This design was run with a modified .lib file in place of the original IHP SG13G2 PDK's. Gate delays, capacitances and power were changed (see the excerpt below), so these are not the results of the original IHP SG13G2. The PDK's .lef, .gds and wire RC files are unchanged.

### config.mk
export PLATFORM = ihp-sg13g2
export DESIGN_NAME = pc_sequencer
export DESIGN_NICKNAME = d
export VERILOG_FILES = /design/src/rtl/pc_seq_pkg.sv /design/src/rtl/pc_wait_timer.sv /design/src/rtl/pc_sequencer.sv
export SDC_FILE = /design/constraint.sdc
export NUM_CORES = 1
export LEC_CHECK = 0
export BUFFER_PORTS_ARGS = -buffer_cell sg13g2_buf_4
export CAP_MARGIN = 0
export CORE_AREA = 20 20 134 92
export DETAILED_ROUTE_END_ITERATION = 8
export DIE_AREA = 0 0 154 112
export LIB_FILES = /design/modified/sg13g2_stdcell_typ_1p20V_25C.lib
export PLACE_DENSITY_LB_ADDON = 0.15
export SYNTH_ARGS = -nofsm -noshare
export SYNTH_HDL_FRONTEND = slang
export SYNTH_SLANG_ARGS = --single-unit
### constraint.sdc
create_clock -name clk -period 2.4 [get_ports clk]
set_input_delay 0.24 -clock clk [delete_from_list [all_inputs] [get_ports clk]]
set_output_delay 0.24 -clock clk [all_outputs]
set_load 0.01 [all_outputs]
### src/rtl/pc_seq_pkg.sv
// Shared types and constants for the PC sequencer: FSM state encoding,
// sticky fault codes, the pc_control request bundle and a saturating-increment helper.
package pc_seq_pkg;

   typedef enum logic [2:0] {
      BOOT   = 3'd0,
      RUN    = 3'd1,
      WAIT   = 3'd2,
      HALTED = 3'd3,
      FAULT  = 3'd4
   } state_t;

   localparam logic [1:0] FLT_NONE     = 2'b00;
   localparam logic [1:0] FLT_MISALIGN = 2'b01;
   localparam logic [1:0] FLT_TIMEOUT  = 2'b10;

   localparam logic [7:0]  WAIT_SAT = 8'hFF;
   localparam logic [15:0] CNT_SAT  = 16'hFFFF;

   // Next-PC candidates handed over by pc_control for the instruction at pc.
   typedef struct packed {
      logic [15:0] next_pc;
      logic [15:0] seq_pc;
      logic        is_branch;
      logic        halt;
   } pc_req_t;

   function automatic logic [15:0] sat_inc16(input logic [15:0] v);
      return (v == CNT_SAT) ? v : v + 16'd1;
   endfunction

endpackage

### src/rtl/pc_wait_timer.sv
// Saturating 8-bit counter of consecutive instruction-memory stall cycles.
// expired flags that one more stall cycle would bring the count to WAIT_MAX (0 = never).
module pc_wait_timer
   import pc_seq_pkg::*;
#(
   parameter logic [7:0] WAIT_MAX = 8'd255
) (
   input  logic clk,
   input  logic rst_n,
   input  logic clr,
   input  logic inc,
   output logic expired
);

   logic [7:0] cnt;

   // clr together with inc restarts the count at one (first stall cycle seen in RUN).
   always_ff @(posedge clk or negedge rst_n) begin
      if (!rst_n)
         cnt <= 8'd0;
      else if (clr)
         cnt <= inc ? 8'd1 : 8'd0;
      else if (inc && cnt != WAIT_SAT)
         cnt <= cnt + 8'd1;
   end

   assign expired = (WAIT_MAX != 8'd0) && (({1'b0, cnt} + 9'd1) >= {1'b0, WAIT_MAX});

endmodule

### src/rtl/pc_sequencer.sv
// Architectural PC owner: commits, holds, halts or faults each cycle.
// Optional perf counters built only when PC_SEQ_PERF_EN is defined.
module pc_sequencer
   import pc_seq_pkg::*;
#(
   parameter logic [15:0] RESET_VEC = 16'h0000,
   parameter logic [7:0]  WAIT_MAX  = 8'd255
) (
   input  logic        clk,
   input  logic        rst_n,
   input  logic [15:0] next_pc,
   input  logic [15:0] seq_pc,
   input  logic        is_branch,
   input  logic        halt,
   input  logic        imem_rdy,
   input  logic        resume,
   output logic [15:0] pc,
   output logic        fetch_valid,
   output logic        redirect,
   output logic        halted,
   output logic [1:0]  fault_code,
   output logic [15:0] retired_cnt,
   output logic [15:0] taken_cnt
);

   state_t      state, state_nxt;
   logic [15:0] pc_nxt;
   logic [1:0]  fault_nxt;
   logic        tmr_clr, tmr_inc, tmr_expired;
   pc_req_t     req;

   assign req = '{next_pc: next_pc, seq_pc: seq_pc, is_branch: is_branch, halt: halt};

   pc_wait_timer #(.WAIT_MAX(WAIT_MAX)) u_wait_timer (
      .clk     (clk),
      .rst_n   (rst_n),
      .clr     (tmr_clr),
      .inc     (tmr_inc),
      .expired (tmr_expired)
   );

   always_ff @(posedge clk or negedge rst_n) begin
      if (!rst_n) begin
         state      <= BOOT;
         pc         <= RESET_VEC;
         fault_code <= FLT_NONE;
      end else begin
         state      <= state_nxt;
         pc         <= pc_nxt;
         fault_code <= fault_nxt;
      end
   end

   always_comb begin
      state_nxt   = state;
      pc_nxt      = pc;
      fault_nxt   = fault_code;
      tmr_clr     = 1'b0;
      tmr_inc     = 1'b0;
      fetch_valid = 1'b0;
      redirect    = 1'b0;
      unique case (state)
         BOOT: state_nxt = RUN;
         RUN: begin
            fetch_valid = imem_rdy;
            // Stall outranks halt and misalignment: the instruction is re-evaluated once ready.
            if (!imem_rdy) begin
               state_nxt = WAIT;
               tmr_clr   = 1'b1;
               tmr_inc   = 1'b1;
            end else if (req.halt) begin
               state_nxt = HALTED;
            end else if (req.next_pc[0]) begin
               state_nxt = FAULT;
               fault_nxt = FLT_MISALIGN;
            end else begin
               pc_nxt   = req.next_pc;
               redirect = req.is_branch && (req.next_pc != req.seq_pc);
            end
         end
         WAIT: begin
            if (imem_rdy) begin
               state_nxt = RUN;
               tmr_clr   = 1'b1;
            end else begin
               tmr_inc = 1'b1;
               if (tmr_expired) begin
                  state_nxt = FAULT;
                  fault_nxt = FLT_TIMEOUT;
               end
            end
         end
         HALTED: begin
            if (resume) begin
               pc_nxt    = req.seq_pc;
               state_nxt = RUN;
            end
         end
         FAULT: ;
         default: state_nxt = BOOT;
      endcase
   end

   assign halted = (state == HALTED);

`ifdef PC_SEQ_PERF_EN
   logic retire;

   // HLT retires; a misaligned-target instruction does not.
   assign retire = (state == RUN) && imem_rdy && (halt || !next_pc[0]);

   always_ff @(posedge clk or negedge rst_n) begin
      if (!rst_n) begin
         retired_cnt <= 16'h0000;
         taken_cnt   <= 16'h0000;
      end else begin
         if (retire)   retired_cnt <= sat_inc16(retired_cnt);
         if (redirect) taken_cnt   <= sat_inc16(taken_cnt);
      end
   end
`else
   assign retired_cnt = 16'h0000;
   assign taken_cnt   = 16'h0000;
`endif

endmodule

### ihp-sg13g2_excerpts/config.mk
# Some lines of ihp-sg13g2/config.mk
# A value set with ?= is a default, which the design's own settings replace.
export DONT_USE_CELLS += \
sg13g2_lgcp_1 \
sg13g2_sighold \
sg13g2_slgcp_1 \
sg13g2_dfrbp_2
export IO_PLACER_V ?= Metal2
export IO_PLACER_H ?= Metal3
export CORE_MARGIN ?= 17.5
export PLACE_DENSITY ?= 0.65
export MIN_ROUTING_LAYER    ?= Metal2
export MAX_ROUTING_LAYER    ?= Metal5
### ihp-sg13g2_excerpts/tech.lef
# Some lines of ihp-sg13g2/lef/sg13g2_tech.lef
LAYER Metal1
  TYPE ROUTING ;
  DIRECTION HORIZONTAL ;
  PITCH 0.42 ;
  WIDTH 0.16 ;
END Metal1
LAYER Metal2
  TYPE ROUTING ;
  DIRECTION VERTICAL ;
  PITCH 0.48 ;
  WIDTH 0.20 ;
END Metal2
LAYER Metal3
  TYPE ROUTING ;
  DIRECTION HORIZONTAL ;
  PITCH 0.42 ;
  WIDTH 0.20 ;
END Metal3
LAYER Metal4
  TYPE ROUTING ;
  DIRECTION VERTICAL ;
  PITCH 0.48 ;
  WIDTH 0.20 ;
END Metal4
LAYER Metal5
  TYPE ROUTING ;
  DIRECTION HORIZONTAL ;
  PITCH 0.42 ;
  WIDTH 0.20 ;
END Metal5
# Some lines of ihp-sg13g2/lef/sg13g2_stdcell.lef
SITE CoreSite
  CLASS CORE ;
  SIZE 0.48 BY 3.78 ;
END CoreSite
### ihp-sg13g2_excerpts/setRC.tcl
# Some lines of ihp-sg13g2/setRC.tcl
# kohm/um and pF/um, for estimates until the routed wires are extracted.
set_layer_rc -layer Metal2 -resistance 2.53519E-03 -capacitance 1.69121E-04
set_layer_rc -layer Metal3 -resistance 1.54329E-03 -capacitance 1.82832E-04
set_layer_rc -layer Metal4 -resistance 6.31424E-04 -capacitance 1.66454E-04
set_layer_rc -layer Metal5 -resistance 6.84051E-04 -capacitance 8.57431E-05
set_wire_rc -signal -resistance 2.07259E-03 -capacitance 1.73072E-04
set_wire_rc -clock -resistance 2.48603E-03 -capacitance 1.44812E-04
### ihp-sg13g2_excerpts/modified/cells.lib
/* Modified .lib (not the original IHP SG13G2 values) */
/* An excerpt, not the whole library; the values are the modified ones that the flow read. Cells:
   for some kinds of gate, the type with the most instances after synthesis of the first run. Some
   cells of the worst setup path after synthesis of the first run are included. Some of that path's
   arcs have their delay table, with only the index points near the path's slews and loads. Where
   several tables fit an arc's edges, the slowest sets its delay; tables that set no delay on this
   path are left out. The other tables are samples, cut to their first index points. Other cells,
   attributes and tables are omitted. */
/* /design/modified/sg13g2_stdcell_typ_1p20V_25C.lib (modified) */
library (sg13g2_stdcell_typ_1p20V_25C) {
  delay_model : table_lookup;
  capacitive_load_unit (1,pf);
  leakage_power_unit : "1pW";
  time_unit : "1ns";
  voltage_unit : "1V";
  nom_voltage : 1.2;
  power_lut_template (POWER_7x7ds1) {
    variable_1 : input_transition_time;
    variable_2 : total_output_net_capacitance;
  }
  lu_table_template (TIMING_DELAY_7x7ds1) {
    variable_1 : input_net_transition;
    variable_2 : total_output_net_capacitance;
  }
  power_lut_template (passive_POWER_7x1ds1) {
    variable_1 : input_transition_time;
  }
  cell (sg13g2_a21oi_1) {
    area : 9.072;
    cell_leakage_power : 199.19;
    pin (Y) {
      direction : "output";
      function : "!((A1*A2)+B1)";
      max_capacitance : 0.3;
    }
    pin (A1) {
      direction : "input";
      capacitance : 0.00415921;
    }
    pin (A2) {
      direction : "input";
      capacitance : 0.0042083;
    }
    pin (B1) {
      direction : "input";
      capacitance : 0.00397204;
    }
  }
  cell (sg13g2_a21oi_2) {
    area : 14.5152;
    pin (Y) {
      direction : "output";
      function : "!((A1*A2)+B1)";
      max_capacitance : 0.6;
      timing () {
        related_pin : "A1";
        timing_sense : negative_unate;
        timing_type : combinational;
        cell_rise (TIMING_DELAY_7x7ds1) {
          index_1 ("0.0186, 0.0966");
          index_2 ("0.001, 0.0468");
          values ( \
            "0.039701, 0.166024", \
            "0.062587, 0.19613" \
          );
        }
      }
    }
    pin (A1) {
      direction : "input";
      capacitance : 0.008022;
    }
    pin (A2) {
      direction : "input";
      capacitance : 0.00839079;
    }
    pin (B1) {
      direction : "input";
      capacitance : 0.00778335;
    }
  }
  cell (sg13g2_and2_1) {
    area : 9.072;
    cell_leakage_power : 235.313;
    pin (X) {
      direction : "output";
      function : "(A*B)";
      max_capacitance : 0.3;
      timing () {
        related_pin : "A";
        timing_sense : positive_unate;
        timing_type : combinational;
        cell_rise (TIMING_DELAY_7x7ds1) {
          index_1 ("0.0186, 0.0966");
          index_2 ("0.001, 0.0234");
          values ( \
            "0.0702754, 0.143187", \
            "0.104396, 0.17834" \
          );
        }
      }
    }
    pin (A) {
      direction : "input";
      capacitance : 0.00368671;
    }
    pin (B) {
      direction : "input";
      capacitance : 0.00367737;
    }
  }
  cell (sg13g2_buf_1) {
    area : 7.2576;
    cell_leakage_power : 225.047;
    pin (X) {
      direction : "output";
      function : "A";
      max_capacitance : 0.3;
      internal_power () {
        related_pin : "A";
        rise_power (POWER_7x7ds1) {
          index_1 ("0.0186, 0.0966");
          index_2 ("0.001, 0.0234, 0.039");
          values ( \
            "0.00634301, 0.00679811, 0.00678642", \
            "0.00604179, 0.00641481, 0.00650006" \
          );
        }
      }
    }
    pin (A) {
      direction : "input";
      capacitance : 0.0027387;
    }
  }
  cell (sg13g2_buf_8) {
    area : 23.5872;
    pin (X) {
      direction : "output";
      function : "A";
      max_capacitance : 2.4;
      timing () {
        related_pin : "A";
        timing_sense : positive_unate;
        timing_type : combinational;
        cell_rise (TIMING_DELAY_7x7ds1) {
          index_1 ("0.174, 0.3294");
          index_2 ("0.001, 0.1872");
          values ( \
            "0.117093, 0.192313", \
            "0.152306, 0.231944" \
          );
        }
      }
    }
    pin (A) {
      direction : "input";
      capacitance : 0.0103646;
    }
  }
  cell (sg13g2_dfrbpq_1) {
    area : 48.9888;
    cell_leakage_power : 658.566;
    pin (Q) {
      direction : "output";
      function : "IQ";
      max_capacitance : 0.3;
      timing () {
        related_pin : "CLK";
        timing_sense : non_unate;
        timing_type : rising_edge;
        cell_rise (TIMING_DELAY_7x7ds1) {
          index_1 ("0.0186, 0.0966, 0.174");
          index_2 ("0.001, 0.0234");
          values ( \
            "0.110982, 0.157305", \
            "0.137657, 0.184388", \
            "0.155882, 0.202527" \
          );
        }
      }
    }
    pin (CLK) {
      direction : "input";
      capacitance : 0.0034344;
      internal_power () {
        rise_power (passive_POWER_7x1ds1) {
          index_1 ("0.0186, 0.0966, 0.174");
          values ( \
            "0.0140294, 0.0135388, 0.0135724" \
          );
        }
      }
    }
    pin (D) {
      direction : "input";
      capacitance : 0.00176033;
    }
    pin (RESET_B) {
      direction : "input";
      capacitance : 0.00630746;
    }
    ff (IQ,IQN) {
      clear : "RESET_B'";
      clocked_on : "CLK";
      next_state : "D";
    }
  }
  cell (sg13g2_inv_1) {
    area : 5.4432;
    cell_leakage_power : 78.124;
    pin (Y) {
      direction : "output";
      function : "!(A)";
      max_capacitance : 0.3;
      timing () {
        related_pin : "A";
        timing_sense : negative_unate;
        timing_type : combinational;
        cell_rise (TIMING_DELAY_7x7ds1) {
          index_1 ("0.0186, 0.0966, 0.174");
          index_2 ("0.001, 0.0234");
          values ( \
            "0.0187139, 0.0772562", \
            "0.0362484, 0.115915", \
            "0.045008, 0.146537" \
          );
        }
      }
    }
    pin (A) {
      direction : "input";
      capacitance : 0.00335492;
    }
  }
  cell (sg13g2_mux2_1) {
    area : 18.144;
    cell_leakage_power : 391.679;
    pin (X) {
      direction : "output";
      function : "(!S*A0)+(S*A1)";
      max_capacitance : 0.3;
      timing () {
        related_pin : "S";
        timing_sense : negative_unate;
        timing_type : combinational;
        when : "(A0 * !A1)";
        cell_fall (TIMING_DELAY_7x7ds1) {
          index_1 ("0.0186, 0.0966");
          index_2 ("0.001, 0.0234, 0.039");
          values ( \
            "0.156626, 0.231293, 0.272116", \
            "0.194351, 0.268937, 0.309898" \
          );
        }
      }
      internal_power () {
        related_pin : "S";
        rise_power (POWER_7x7ds1) {
          index_1 ("0.0186, 0.0966, 0.174");
          index_2 ("0.001, 0.0234, 0.039");
          values ( \
            "0.0119813, 0.0124837, 0.01252", \
            "0.0118608, 0.0123377, 0.0124148", \
            "0.0118196, 0.012203, 0.0122844" \
          );
        }
      }
    }
    pin (A0) {
      direction : "input";
      capacitance : 0.00308641;
    }
    pin (A1) {
      direction : "input";
      capacitance : 0.00320192;
    }
    pin (S) {
      direction : "input";
      capacitance : 0.00560584;
    }
  }
  cell (sg13g2_nand2b_2) {
    area : 14.5152;
    pin (Y) {
      direction : "output";
      function : "!(!A_N*B)";
      max_capacitance : 0.6;
      timing () {
        related_pin : "B";
        timing_sense : negative_unate;
        timing_type : combinational;
        cell_fall (TIMING_DELAY_7x7ds1) {
          index_1 ("0.0186, 0.0966, 0.174");
          index_2 ("0.001, 0.0468");
          values ( \
            "0.0261217, 0.122641", \
            "0.046121, 0.161857", \
            "0.0572312, 0.195942" \
          );
        }
      }
    }
    pin (A_N) {
      direction : "input";
      capacitance : 0.00244164;
    }
    pin (B) {
      direction : "input";
      capacitance : 0.00623338;
    }
  }
  cell (sg13g2_nand4_1) {
    area : 10.8864;
    cell_leakage_power : 200.542;
    pin (Y) {
      direction : "output";
      function : "!(A*B*C*D)";
      max_capacitance : 0.3;
    }
    pin (A) {
      direction : "input";
      capacitance : 0.00318684;
    }
    pin (B) {
      direction : "input";
      capacitance : 0.00334148;
    }
    pin (C) {
      direction : "input";
      capacitance : 0.00336227;
    }
    pin (D) {
      direction : "input";
      capacitance : 0.00332927;
    }
  }
  cell (sg13g2_nor2_1) {
    area : 7.2576;
    cell_leakage_power : 158.384;
    pin (Y) {
      direction : "output";
      function : "!(A+B)";
      max_capacitance : 0.3;
      timing () {
        related_pin : "A";
        timing_sense : negative_unate;
        timing_type : combinational;
        cell_rise (TIMING_DELAY_7x7ds1) {
          index_1 ("0.0186, 0.0966");
          index_2 ("0.001, 0.0234, 0.039");
          values ( \
            "0.0285246, 0.117584, 0.178633", \
            "0.0446152, 0.138747, 0.200002" \
          );
        }
      }
    }
    pin (A) {
      direction : "input";
      capacitance : 0.0031319;
    }
    pin (B) {
      direction : "input";
      capacitance : 0.00300663;
    }
  }
  cell (sg13g2_o21ai_1) {
    area : 9.072;
    cell_leakage_power : 220.354;
    pin (Y) {
      direction : "output";
      function : "!((A1+A2)*B1)";
      max_capacitance : 0.3;
      timing () {
        related_pin : "A1";
        timing_sense : negative_unate;
        timing_type : combinational;
        cell_rise (TIMING_DELAY_7x7ds1) {
          index_1 ("0.0186, 0.0966, 0.174");
          index_2 ("0.001, 0.0234");
          values ( \
            "0.0661731, 0.221391", \
            "0.0943948, 0.253472", \
            "0.112745, 0.280927" \
          );
        }
      }
    }
    pin (A1) {
      direction : "input";
      capacitance : 0.0034727;
    }
    pin (A2) {
      direction : "input";
      capacitance : 0.00344082;
    }
    pin (B1) {
      direction : "input";
      capacitance : 0.00330592;
    }
  }
  cell (sg13g2_or3_1) {
    area : 12.7008;
    cell_leakage_power : 288.958;
    pin (X) {
      direction : "output";
      function : "(A+B+C)";
      max_capacitance : 0.3;
      timing () {
        related_pin : "C";
        timing_sense : positive_unate;
        timing_type : combinational;
        cell_fall (TIMING_DELAY_7x7ds1) {
          index_1 ("0.0186, 0.0966, 0.174");
          index_2 ("0.001, 0.0234, 0.039");
          values ( \
            "0.102502, 0.170498, 0.205449", \
            "0.128588, 0.197175, 0.231851", \
            "0.149572, 0.219349, 0.254454" \
          );
        }
      }
    }
    pin (A) {
      direction : "input";
      capacitance : 0.00352815;
    }
    pin (B) {
      direction : "input";
      capacitance : 0.00343758;
    }
    pin (C) {
      direction : "input";
      capacitance : 0.00326819;
    }
  }
  cell (sg13g2_tielo) {
    area : 7.2576;
    cell_leakage_power : 80.9872;
    pin (L_LO) {
      direction : "output";
      function : "0";
    }
  }
  cell (sg13g2_xnor2_1) {
    area : 14.5152;
    cell_leakage_power : 284.36;
    pin (Y) {
      direction : "output";
      function : "!(A^B)";
      max_capacitance : 0.3;
      timing () {
        related_pin : "A";
        timing_sense : non_unate;
        timing_type : combinational;
        cell_rise (TIMING_DELAY_7x7ds1) {
          index_1 ("0.0186, 0.0966, 0.174");
          index_2 ("0.001, 0.0234");
          values ( \
            "0.0473246, 0.162181", \
            "0.0712859, 0.190167", \
            "0.0861711, 0.214339" \
          );
        }
      }
    }
    pin (A) {
      direction : "input";
      capacitance : 0.0081516;
    }
    pin (B) {
      direction : "input";
      capacitance : 0.00737805;
    }
  }
}
The following results are with the modified .lib, not the original.
* Cells and area after synthesis of the first run, for the excerpt's cell types
** Instances and area
- buf_1 :: number 32, area of all instances 232.2 µm²
- mux2_1 :: number 31, area of all instances 562.5 µm²
- dfrbpq_1 :: number 29, area of all instances 1420.7 µm²
- xnor2_1 :: number 16, area of all instances 232.2 µm²
- a21oi_1 :: number 9, area of all instances 81.6 µm²
- nor2_1 :: number 8, area of all instances 58.1 µm²
- nand4_1 :: number 7, area of all instances 76.2 µm²
- inv_1 :: number 7, area of all instances 38.1 µm²
- o21ai_1 :: number 6, area of all instances 54.4 µm²
- or3_1 :: number 3, area of all instances 38.1 µm²
- and2_1 :: number 3, area of all instances 27.2 µm²
- nand2b_2 :: number 2, area of all instances 29.0 µm²
- buf_8 :: number 1, area of all instances 23.6 µm²
- a21oi_2 :: number 1, area of all instances 14.5 µm²
- tielo :: number 1, area of all instances 7.3 µm²
- other types (17) :: number 42, area of all instances 439.0 µm²
- total :: number 198, area of all instances 3334.8 µm²

* Worst setup path after synthesis of the first run, arc by arc
No wires, ideal clock.
** Start of the path
- Path type :: input-to-reg
- Input arrival :: 0.2400 ns
** Arcs
- nand2b_2 :: pins B->Y, edges rise->fall, slew at the input 0.0000 ns, output load 0.0153 pF, cell delay 0.0500 ns
- or3_1 :: pins C->X, edges fall->fall, slew at the input 0.0572 ns, output load 0.0112 pF, cell delay 0.1467 ns
- a21oi_2 :: pins A1->Y, edges fall->rise, slew at the input 0.0538 ns, output load 0.0445 pF, cell delay 0.1730 ns
- buf_8 :: pins A->X, edges rise->rise, slew at the input 0.1946 ns, output load 0.0546 pF, cell delay 0.1436 ns
- mux2_1 :: pins S->X, edges rise->fall, slew at the input 0.0468 ns, output load 0.0018 pF, cell delay 0.1729 ns
** At the end point
- Arrival time :: 0.9261 ns
- Required time :: 2.3122 ns
- Setup slack :: 1.3861 ns

The following results are with the modified .lib, not the original.
==> flow_metrics.env, run 1 <==
export IMPL_cp_arrival_ns=1.12
export IMPL_synth_xor_area_frac=0.0696
export IMPL_cts_tree="built"
export IMPL_register_area_mm2=0.00142
export IMPL_syn_area_mm2=0.00333
export IMPL_skew_ns=0.00308
export IMPL_root_buffer="buf_4"
export IMPL_final_nets=310
export IMPL_fin_setup_tns_ns=0
export IMPL_postCtsSetupRepairBufs=0
export IMPL_clock_latency_ns=0.23
export IMPL_synth_area_mux_share=0.169
export IMPL_synth_flop_cell="dfrbpq_1"
export IMPL_synth_comb_area_leader="multiplexers"
export IMPL_path_cells="buf_1, nand2b_1, nor3_1, nand3b_1, nor2_1, buf_4"
export IMPL_synth_cell_type_count=32
export IMPL_ir_drop_mv=9.61
export IMPL_numCtsBuffers=9
export IMPL_yosysWarningCount=1
export IMPL_wl_metal2_mm=3.35
export IMPL_power_internal_mw=1.83
export IMPL_routed_wl_metal4_um=46
export IMPL_grt_max_degree=9
export IMPL_antenna_left=0
export IMPL_pwr_share_clk=0.123
export IMPL_maxCapViolations=0
export IMPL_combPwrFrac=0.351
export IMPL_die_h_um=112
export IMPL_synth_common_cells="buf_1, mux2_1, dfrbpq_1"
export IMPL_p_sw_mw=0.564
export IMPL_setup_worst_path_end="redirect"
export IMPL_synth_area_leader_cell="dfrbpq_1"
export IMPL_yosys_area_top_type_share=0.426
export IMPL_rr_endpoint="pc[1]"
export IMPL_cts_buffer_depth=2
export IMPL_vias=1478
export IMPL_die_area_mm2=0.0172
export IMPL_postSynthCellCount=198
export IMPL_ctsHoldBuffers=0
export IMPL_io_pins=91
export IMPL_wl_per_cell_um=27.3
export IMPL_seqPwrFrac=0.527
export IMPL_whs_ns=0.173
export IMPL_grt_pass1_wl_mm=11.5
export IMPL_worstPathRequired_ns=2.16
export IMPL_slew_headroom=0.897
export IMPL_synthSimpleGateAreaFrac=0.163
export IMPL_period_share=0.567
export IMPL_well_tap_count=0
export IMPL_worst_pin_slew_ns=0.258
export IMPL_avgSynthCellArea_um2=16.8
export IMPL_path_class="reg2out"
export IMPL_finalMaxSlewViolations=0
export IMPL_rows=18
export IMPL_die_width_um=154
export IMPL_finalCriticalPeriod_ns=1.36
export IMPL_drv_fanout=0
export IMPL_critPathSlowestCell="dfrbpq_1"
export IMPL_hp_class="in2async"
export IMPL_antenna_found_initial=0
export IMPL_hold_viol=0
export IMPL_grt_overflow=0
export IMPL_globalplace_congestion=0.546
export IMPL_critPathMaxFanout=6
export IMPL_status="completed"
export IMPL_r2r_cells=5
export IMPL_clk_pin_slew_ns=0.04
export IMPL_initial_core_util=0.431
export IMPL_synth_compound_area_frac=0.0729
export IMPL_rrSetupSlack_ns=1.31
export IMPL_multi_input_area_mm2=0.00158
export IMPL_critPathLaunch="state[0]"
export IMPL_cts_resized=0
export IMPL_ys_seq_area_frac=0.426
export IMPL_synthTopCellsByArea="dfrbpq_1, mux2_1, buf_1, xnor2_1, a21oi_1"
export IMPL_rsz0062_at_grt="false"
export IMPL_synthToLayoutAreaGrowth_pct=29.9
export IMPL_dp_hpwl_mm=6.38
export IMPL_drc=0
export IMPL_drive_gt1_frac=0.264
export IMPL_power_density_mw_per_mm2=553
export IMPL_p_leak_nw=359
export IMPL_switching_share=0.236
export IMPL_ys_ff_latch=29
export IMPL_diodes=0
export IMPL_core_area_mm2=0.00774
export IMPL_drt_iter0_markers=21
export IMPL_post_synth_top_count_cell="buf_1"
export IMPL_grt_pass1_vias=1714
export IMPL_max_stage_delay_ns=0.16
export IMPL_io_buffers=58
export IMPL_fillers=423
export IMPL_grt_usage=0.0622
export IMPL_drt_total_wl_mm=7.46
export IMPL_vias_per_cell=5.41
export IMPL_start_kind="register"
export IMPL_setup_viol=0
export IMPL_drt_first_pass_iters=4
export IMPL_wl_metal3_mm=4.06
export IMPL_cp_end_kind="output pin"
export IMPL_tritoncts_num_sinks=29
export IMPL_reg2reg_from="state[0]"
export IMPL_fmax_mhz=735
export IMPL_htree_levels=3
power groups by stage:
stage / Clock [mW] / Sequential (mW) / Combinational, mW
global placement: 0 / 1.27 / 0.839
CTS: 0.302 / 1.26 / 0.848
floorplan: 0 / 1.27 / 0.511
detailed placement: 0 / 1.27 / 0.846
finish: 0.294 / 1.26 / 0.840
global route: 0.324 / 1.28 / 0.912
sequential cells by signal, indices dropped and copies added, names as in the netlist:
register / cells
fault_code: 2
state: 3
pc: 16
u_wait_timer.cnt: 8
cells by family (layout without fill, tap and decap cells):
kind of cell / count (synthesis) / in the layout
flops: 29 / 29
xor+xnor: 16 / 16
simple gates: 55 / 55
buf+inv: 43 / 87
compound gates: 23 / 23
mux: 31 / 31
other cells: 1 / 32
placed cells by master (no fill, tap or decap), types with 5 or more instances in the layout:
cell / instances
mux2_1: 31
tielo: 32
nand2b_1: 5
a21oi_1: 9
nor3_1: 7
nor2_1: 8
buf_1: 10
xnor2_1: 16
inv_1: 10
buf_4: 67
nand4_1: 7
dfrbpq_1: 29
o21ai_1: 6
worst max-delay path, delay by kind of cell, from the launching register on:
kind / cells / cell delay, ns
buffers and inverters: 2 / 0.24
flip-flops: 1 / 0.16
AND/OR/NAND/NOR: 4 / 0.48
metrics by stage:
stage                     setup slack [ns]  cells   util  power (mW)  area (µm²)
after global placement                1.23    261  0.541        2.11        4190
final                                 1.04    273  0.560        2.39        4330
after floorplan                       1.39    229      -        1.78        3560
after CTS                             1.03    273  0.560        2.42        4330
after global routing                 0.897    273  0.560        2.52        4330
after detailed placement              1.20    261  0.541        2.12        4190
layout make-up:
class	count	share of cell area
Multi-Input combinational cell	125	0.365
Inverter	7	0.00879
Clock buffer	9	0.0302
Sequential cell	29	0.328
Clock inverter	3	0.00377
Tie cell	32	0.0536
Timing Repair Buffer	68	0.211
layer usage:
| layer | vias to the layer above | part of all wire | GRT usage |
|---|---|---|---|
| Metal1 | 805 | - | - |
| Metal2 | 663 | 0.45 | 0.128 |
| Metal3 | 10 | 0.54 | 0.121 |
| Metal4 | 0 | 0.0062 | 0 |
| Metal5 | - | 0 | 0 |
worst min-delay path by stage:
stage,endpoint,slack [ns],from,depth (start not counted)
after global placement,u_wait_timer.cnt[7],0.21,u_wait_timer.cnt[7],2
after CTS,pc[0],0.16,rst_n,1
after floorplan,u_wait_timer.cnt[7],0.20,u_wait_timer.cnt[7],2
final,pc[0],0.17,rst_n,1
after detailed placement,u_wait_timer.cnt[7],0.22,u_wait_timer.cnt[7],2
after global routing,pc[0],0.15,rst_n,1
No activity file was read; power rests on OpenSTA's default activity.
==> run 2: changes to the inputs <==
- ABC_AREA: not set -> 1
- CORE_AREA: 20 20 134 92 -> 20 20 137 94
- DIE_AREA: 0 0 154 112 -> 0 0 157 114
- clock period: 2.4 -> 1.2 ns (I/O delays scaled with it)
The following results are with the modified .lib, not the original.
==> flow_metrics.env, run 2 <==
export IMPL_post_synth_top_count_cell="nor2_1"
export IMPL_status="completed"
export IMPL_grt_pass1_wl_mm=11.5
export IMPL_synth_area_leader_cell="dfrbpq_1"
export IMPL_largest_reg_flops=16
export IMPL_clk_pin_slew_ns=0.04
export IMPL_slew_headroom=0.893
export IMPL_core_area_mm2=0.00794
export IMPL_vias=1706
export IMPL_diodes=0
export IMPL_ir_drop_mv=12.6
export IMPL_numCtsBuffers=9
export IMPL_initial_core_util=0.445
export IMPL_rows=18
export IMPL_tritoncts_num_sinks=29
export IMPL_path_class="reg2out"
export IMPL_final_cells=342
export IMPL_dp_cells=330
export IMPL_hp_class="in2async"
export IMPL_ys_ff_latch=29
export IMPL_ctsHoldBuffers=0
export IMPL_synth_cell_type_count=26
export IMPL_final_nets=379
export IMPL_grt_overflow=0
export IMPL_synthToLayoutAreaGrowth_pct=28.7
export IMPL_crit_buf_inv=1
export IMPL_antenna_left=0
export IMPL_cts_buffer_depth=2
export IMPL_finalMaxSlewViolations=0
export IMPL_io_buffers=58
export IMPL_reg_largest_list="pc: 16 flops, u_wait_timer.cnt: 8 flops, state: 3 flops"
export IMPL_yosys_area_top_type_share=0.402
export IMPL_io_pins=91
export IMPL_layout_common_cells="buf_4, nor2_1, tielo"
export IMPL_drt_first_pass_iters=4
export IMPL_synthTopCellsByArea="dfrbpq_1, nor2_1, a21oi_1, buf_1, nor2b_1"
export IMPL_period_share=0.906
export IMPL_clock_latency_ns=0.23
export IMPL_drv_fanout=0
export IMPL_postSynthCellCount=262
export IMPL_drt_total_wl_mm=7.67
export IMPL_drc=0
export IMPL_wl_per_cell_um=22.4
export IMPL_avgSynthCellArea_um2=13.5
export IMPL_fmax_mhz=920
export IMPL_yosysWarningCount=1
export IMPL_cts_tree="built"
export IMPL_power_density_mw_per_mm2=1060
export IMPL_top_register="pc"
export IMPL_hold_viol=0
export IMPL_cp_end_kind="output pin"
export IMPL_maxCapViolations=0
export IMPL_worst_pin_slew_ns=0.269
export IMPL_critPathSlowestCell="dfrbpq_1"
export IMPL_whs_ns=0.0804
export IMPL_pre_cts_slack_ns=0.292
export IMPL_cp_arrival_ns=0.97
export IMPL_grt_pass1_vias=1843
export IMPL_well_tap_count=0
export IMPL_die_h_um=114
export IMPL_fin_setup_tns_ns=0
export IMPL_die_area_mm2=0.0179
export IMPL_die_width_um=157
export IMPL_synth_flop_cell="dfrbpq_1"
export IMPL_drt_iter0_markers=30
export IMPL_layout_commonest_cell="buf_4"
export IMPL_root_buffer="buf_4"
export IMPL_worstPathRequired_ns=1.08
export IMPL_rsz0062_at_grt="false"
export IMPL_setup_viol=0
export IMPL_max_stage_delay_ns=0.17
export IMPL_crit_family="simple AND/OR/NAND/NOR gates"
export IMPL_start_kind="register"
export IMPL_p_leak_nw=351
export IMPL_critPathMaxFanout=5
export IMPL_grt_max_degree=9
export IMPL_skew_ns=0.00514
export IMPL_vias_per_cell=4.99
export IMPL_dp_hpwl_mm=6.56
export IMPL_synth_common_cells="nor2_1, buf_1, dfrbpq_1"
export IMPL_antenna_found_initial=0
export IMPL_grt_usage=0.0614
export IMPL_drive_gt1_frac=0.263
export IMPL_finalCriticalPeriod_ns=1.09
export IMPL_syn_area_mm2=0.00353
export IMPL_ys_seq_area_frac=0.402
export IMPL_path_cells="nand2_2, nor2_2, nand4_1, nand2b_1, nor2_1, buf_4"
export IMPL_globalplace_congestion=0.552
export IMPL_htree_levels=3
export IMPL_layout_setup_ws_ns=0.113
[run 2: changes by cell type after synthesis, sizes merged, moves of 4 or more]
| cell | previous run | this run |
|---|---|---|
| mux2 | 31 | 0 |
| a21oi | 10 | 35 |
| xnor2 | 16 | 5 |
| nor3 | 7 | 17 |
| nand2b | 7 | 1 |
| inv | 7 | 22 |
| nand2 | 5 | 9 |
| nor2 | 8 | 53 |
| xor2 | 0 | 14 |
| nor2b | 4 | 25 |
[run 2: logic make-up (layout without fill, tap and decap cells)]
| group | after synthesis | after routing | share of synthesized area |
|---|---|---|---|
| AND/OR/NAND/NOR | 114 | 114 | 0.277 |
| flip-flops | 29 | 29 | 0.402 |
| XOR/XNOR | 19 | 19 | 0.0780 |
| AO/OA/AOI/OAI | 38 | 38 | 0.108 |
| other | 1 | 32 | 0.00205 |
| buffers and inverters | 61 | 110 | 0.132 |
[run 2: where the power goes]
group / switching (mW) / internal (mW)
Clock: 0.269 / 0.314
Sequential: 0.167 / 2.35
Combinational: 0.948 / 0.790
[run 2: worst paths after layout]
check | start | end | slack, ns | cells past startpoint
hold reg to reg | fault_code[0] | fault_code[0] | 0.22 | 2
setup reg to reg | state[0] | pc[10] | 0.27 | 7
hold / removal | rst_n | pc[15] | 0.08 | 1
min in group clk | seq_pc[5] | pc[5] | 0.10 | 3
max in group asynchronous | rst_n | u_wait_timer.cnt[5] | 0.81 | 2
setup / recovery | state[0] | redirect | 0.11 | 6
[run 2: metal layers]
layer / wire length (µm) / GRT usage
Metal2: 3600 / 0.131
Metal3: 4050 / 0.116
Metal4: 23 / 0
Metal5: 0 / 0
[run 2: what timing repair did]
item / CTS / global route
setup buffers: 0 / 0
setup endpoints to repair: 0 / 1
resized for setup: 0 / 1
endpoints found under the hold margin: 0 / 0
[run 2: metrics by stage]
| step | instance area [µm²] | power, mW | utilization |
|---|---|---|---|
| final | 4550 | 4.83 | 0.573 |
| after global routing | 4550 | 5.12 | 0.573 |
| after CTS | 4550 | 4.87 | 0.573 |
| after detailed placement | 4400 | 4.28 | 0.554 |
| after global placement | 4400 | 4.27 | 0.554 |
| after floorplan | 3760 | 3.62 | - |
[run 2: cell type report]
type / count / area, µm²
clock buffers: 9 / 131
clock inverters: 3 / 16.3
fillers: 458 / 3390
inverters: 22 / 132
multi-input cells: 171 / 1640
flip-flops and latches: 29 / 1420
tie cells: 32 / 232
repair buffers: 76 / 978
==> run 3: changes to the inputs <==
- REMOVE_ABC_BUFFERS: not set -> 1
The following results are with the modified .lib, not the original.
==> flow_metrics.env, run 3 (same netlist as run 2, synthesis figures left out) <==
export IMPL_status="completed"
export IMPL_cp_arrival_ns=0.99
export IMPL_clock_latency_ns=0.23
export IMPL_worst_pin_slew_ns=0.259
export IMPL_dp_cells=326
export IMPL_final_nets=375
export IMPL_antenna_found_initial=0
export IMPL_drt_iter0_markers=55
export IMPL_multi_input_area_mm2=0.00164
export IMPL_p_leak_nw=352
export IMPL_globalplace_congestion=0.555
export IMPL_layout_common_cells="buf_4, nor2_1, tielo"
export IMPL_top_register="pc"
export IMPL_grt_overflow=0
export IMPL_fillers=461
export IMPL_rr_endpoint="pc[8]"
export IMPL_initial_core_util=0.445
export IMPL_max_stage_delay_ns=0.17
export IMPL_crit_family="simple AND/OR/NAND/NOR gates"
export IMPL_register_area_mm2=0.00142
export IMPL_worstPathRequired_ns=1.08
export IMPL_clk_pin_slew_ns=0.04
export IMPL_start_kind="register"
export IMPL_die_h_um=114
export IMPL_drv_fanout=0
export IMPL_ir_drop_mv=9.28
export IMPL_crit_buf_inv=1
export IMPL_well_tap_count=0
export IMPL_cp_depth=6
export IMPL_largest_reg_flops=16
export IMPL_layout_commonest_cell="buf_4"
export IMPL_vias=1718
export IMPL_grt_usage=0.0635
export IMPL_numCtsBuffers=9
export IMPL_root_buffer="buf_4"
export IMPL_path_cells="nand2_2, nor2_2, nand4_1, nand2b_1, nor2_1, buf_4"
export IMPL_die_area_mm2=0.0179
export IMPL_setup_worst_path_end="redirect"
export IMPL_final_core_util=0.569
export IMPL_drc=0
export IMPL_vias_per_cell=5.08
export IMPL_critPathSlowestCell="dfrbpq_1"
export IMPL_power_density_mw_per_mm2=1070
export IMPL_rows=18
export IMPL_core_area_mm2=0.00794
export IMPL_drive_gt1_frac=0.263
export IMPL_postCtsSetupRepairBufs=0
export IMPL_finalCriticalPeriod_ns=1.11
export IMPL_cp_end_kind="output pin"
export IMPL_finalMaxSlewViolations=0
export IMPL_reg2reg_from="state[0]"
export IMPL_cts_buffer_depth=2
export IMPL_skew_ns=0.00516
export IMPL_antenna_left=0
export IMPL_maxCapViolations=0
export IMPL_die_width_um=157
export IMPL_synthToLayoutAreaGrowth_pct=27.8
export IMPL_setup_viol=0
export IMPL_r2r_cells=7
export IMPL_p_total_mw=4.81
export IMPL_final_cells=338
export IMPL_hold_viol=0
export IMPL_path_class="reg2out"
export IMPL_grt_pass1_vias=1900
export IMPL_io_pins=91
export IMPL_slew_headroom=0.897
export IMPL_period_share=0.924
export IMPL_dp_hpwl_mm=6.76
export IMPL_grt_max_degree=9
export IMPL_io_buffers=58
export IMPL_reg_largest_list="pc: 16 flops, u_wait_timer.cnt: 8 flops, state: 3 flops"
export IMPL_diodes=0
export IMPL_htree_levels=3
export IMPL_grt_pass1_wl_mm=12.2
export IMPL_tritoncts_num_sinks=29
export IMPL_wl_per_cell_um=23.4
export IMPL_rrSetupSlack_ns=0.19
export IMPL_critPathMaxFanout=5
export IMPL_drt_first_pass_iters=4
export IMPL_hp_class="in2async"
export IMPL_whs_ns=0.0663
export IMPL_drt_total_wl_mm=7.92
export IMPL_cts_tree="built"
export IMPL_critPathLaunch="state[0]"
export IMPL_rsz0062_at_grt="false"
export IMPL_fmax_mhz=902
## run 3: cell types whose count changed in the layout (fill, tap and decap cells not counted), sizes merged
cell / previous run / this run
buf: 85 / 81
## run 3: metrics by stage
step                      setup WS (ns)  TNS, ns  cell area (µm²)
final                            0.0907        0             4520
after global routing            0.00648        0             4520
after CTS                        0.0421        0             4520
after detailed placement          0.182        0             4370
after global placement            0.239        0             4370
after floorplan                  -0.106    -1.17             3420
## run 3: layout make-up
class / count / share of cell area
Tie cell: 32 / 0.0514
Clock buffer: 9 / 0.0289
Timing Repair Buffer: 72 / 0.210
Clock inverter: 3 / 0.00361
Sequential cell: 29 / 0.314
Multi-Input combinational cell: 171 / 0.363
Inverter: 22 / 0.0293
## run 3: how the worst min path moves through the flow
stage | end | from | slack [ns]
floorplan | fault_code[0] | rst_n | 0.19
global placement | fault_code[0] | fault_code[0] | 0.21
detailed placement | fault_code[0] | fault_code[0] | 0.21
CTS | pc[0] | rst_n | 0.06
global route | pc[0] | rst_n | 0.05
finish | pc[0] | rst_n | 0.07
## run 3: layer usage
layer | global-route usage | wire [µm]
Metal5 | 0 | 0
Metal4 | 0 | 35
Metal3 | 0.116 | 4070
Metal2 | 0.140 | 3820
## run 3: report_power, final
part / switching (mW) / internal [mW] / total, mW
Clock: 0.271 / 0.314 / 0.585
Sequential: 0.172 / 2.34 / 2.52
Combinational: 0.949 / 0.762 / 1.71
## run 3: what timing repair did
item,4_1_cts,5_1_grt
gates resized for setup,1,1
hold buffers,0,0
setup endpoints to repair,1,1
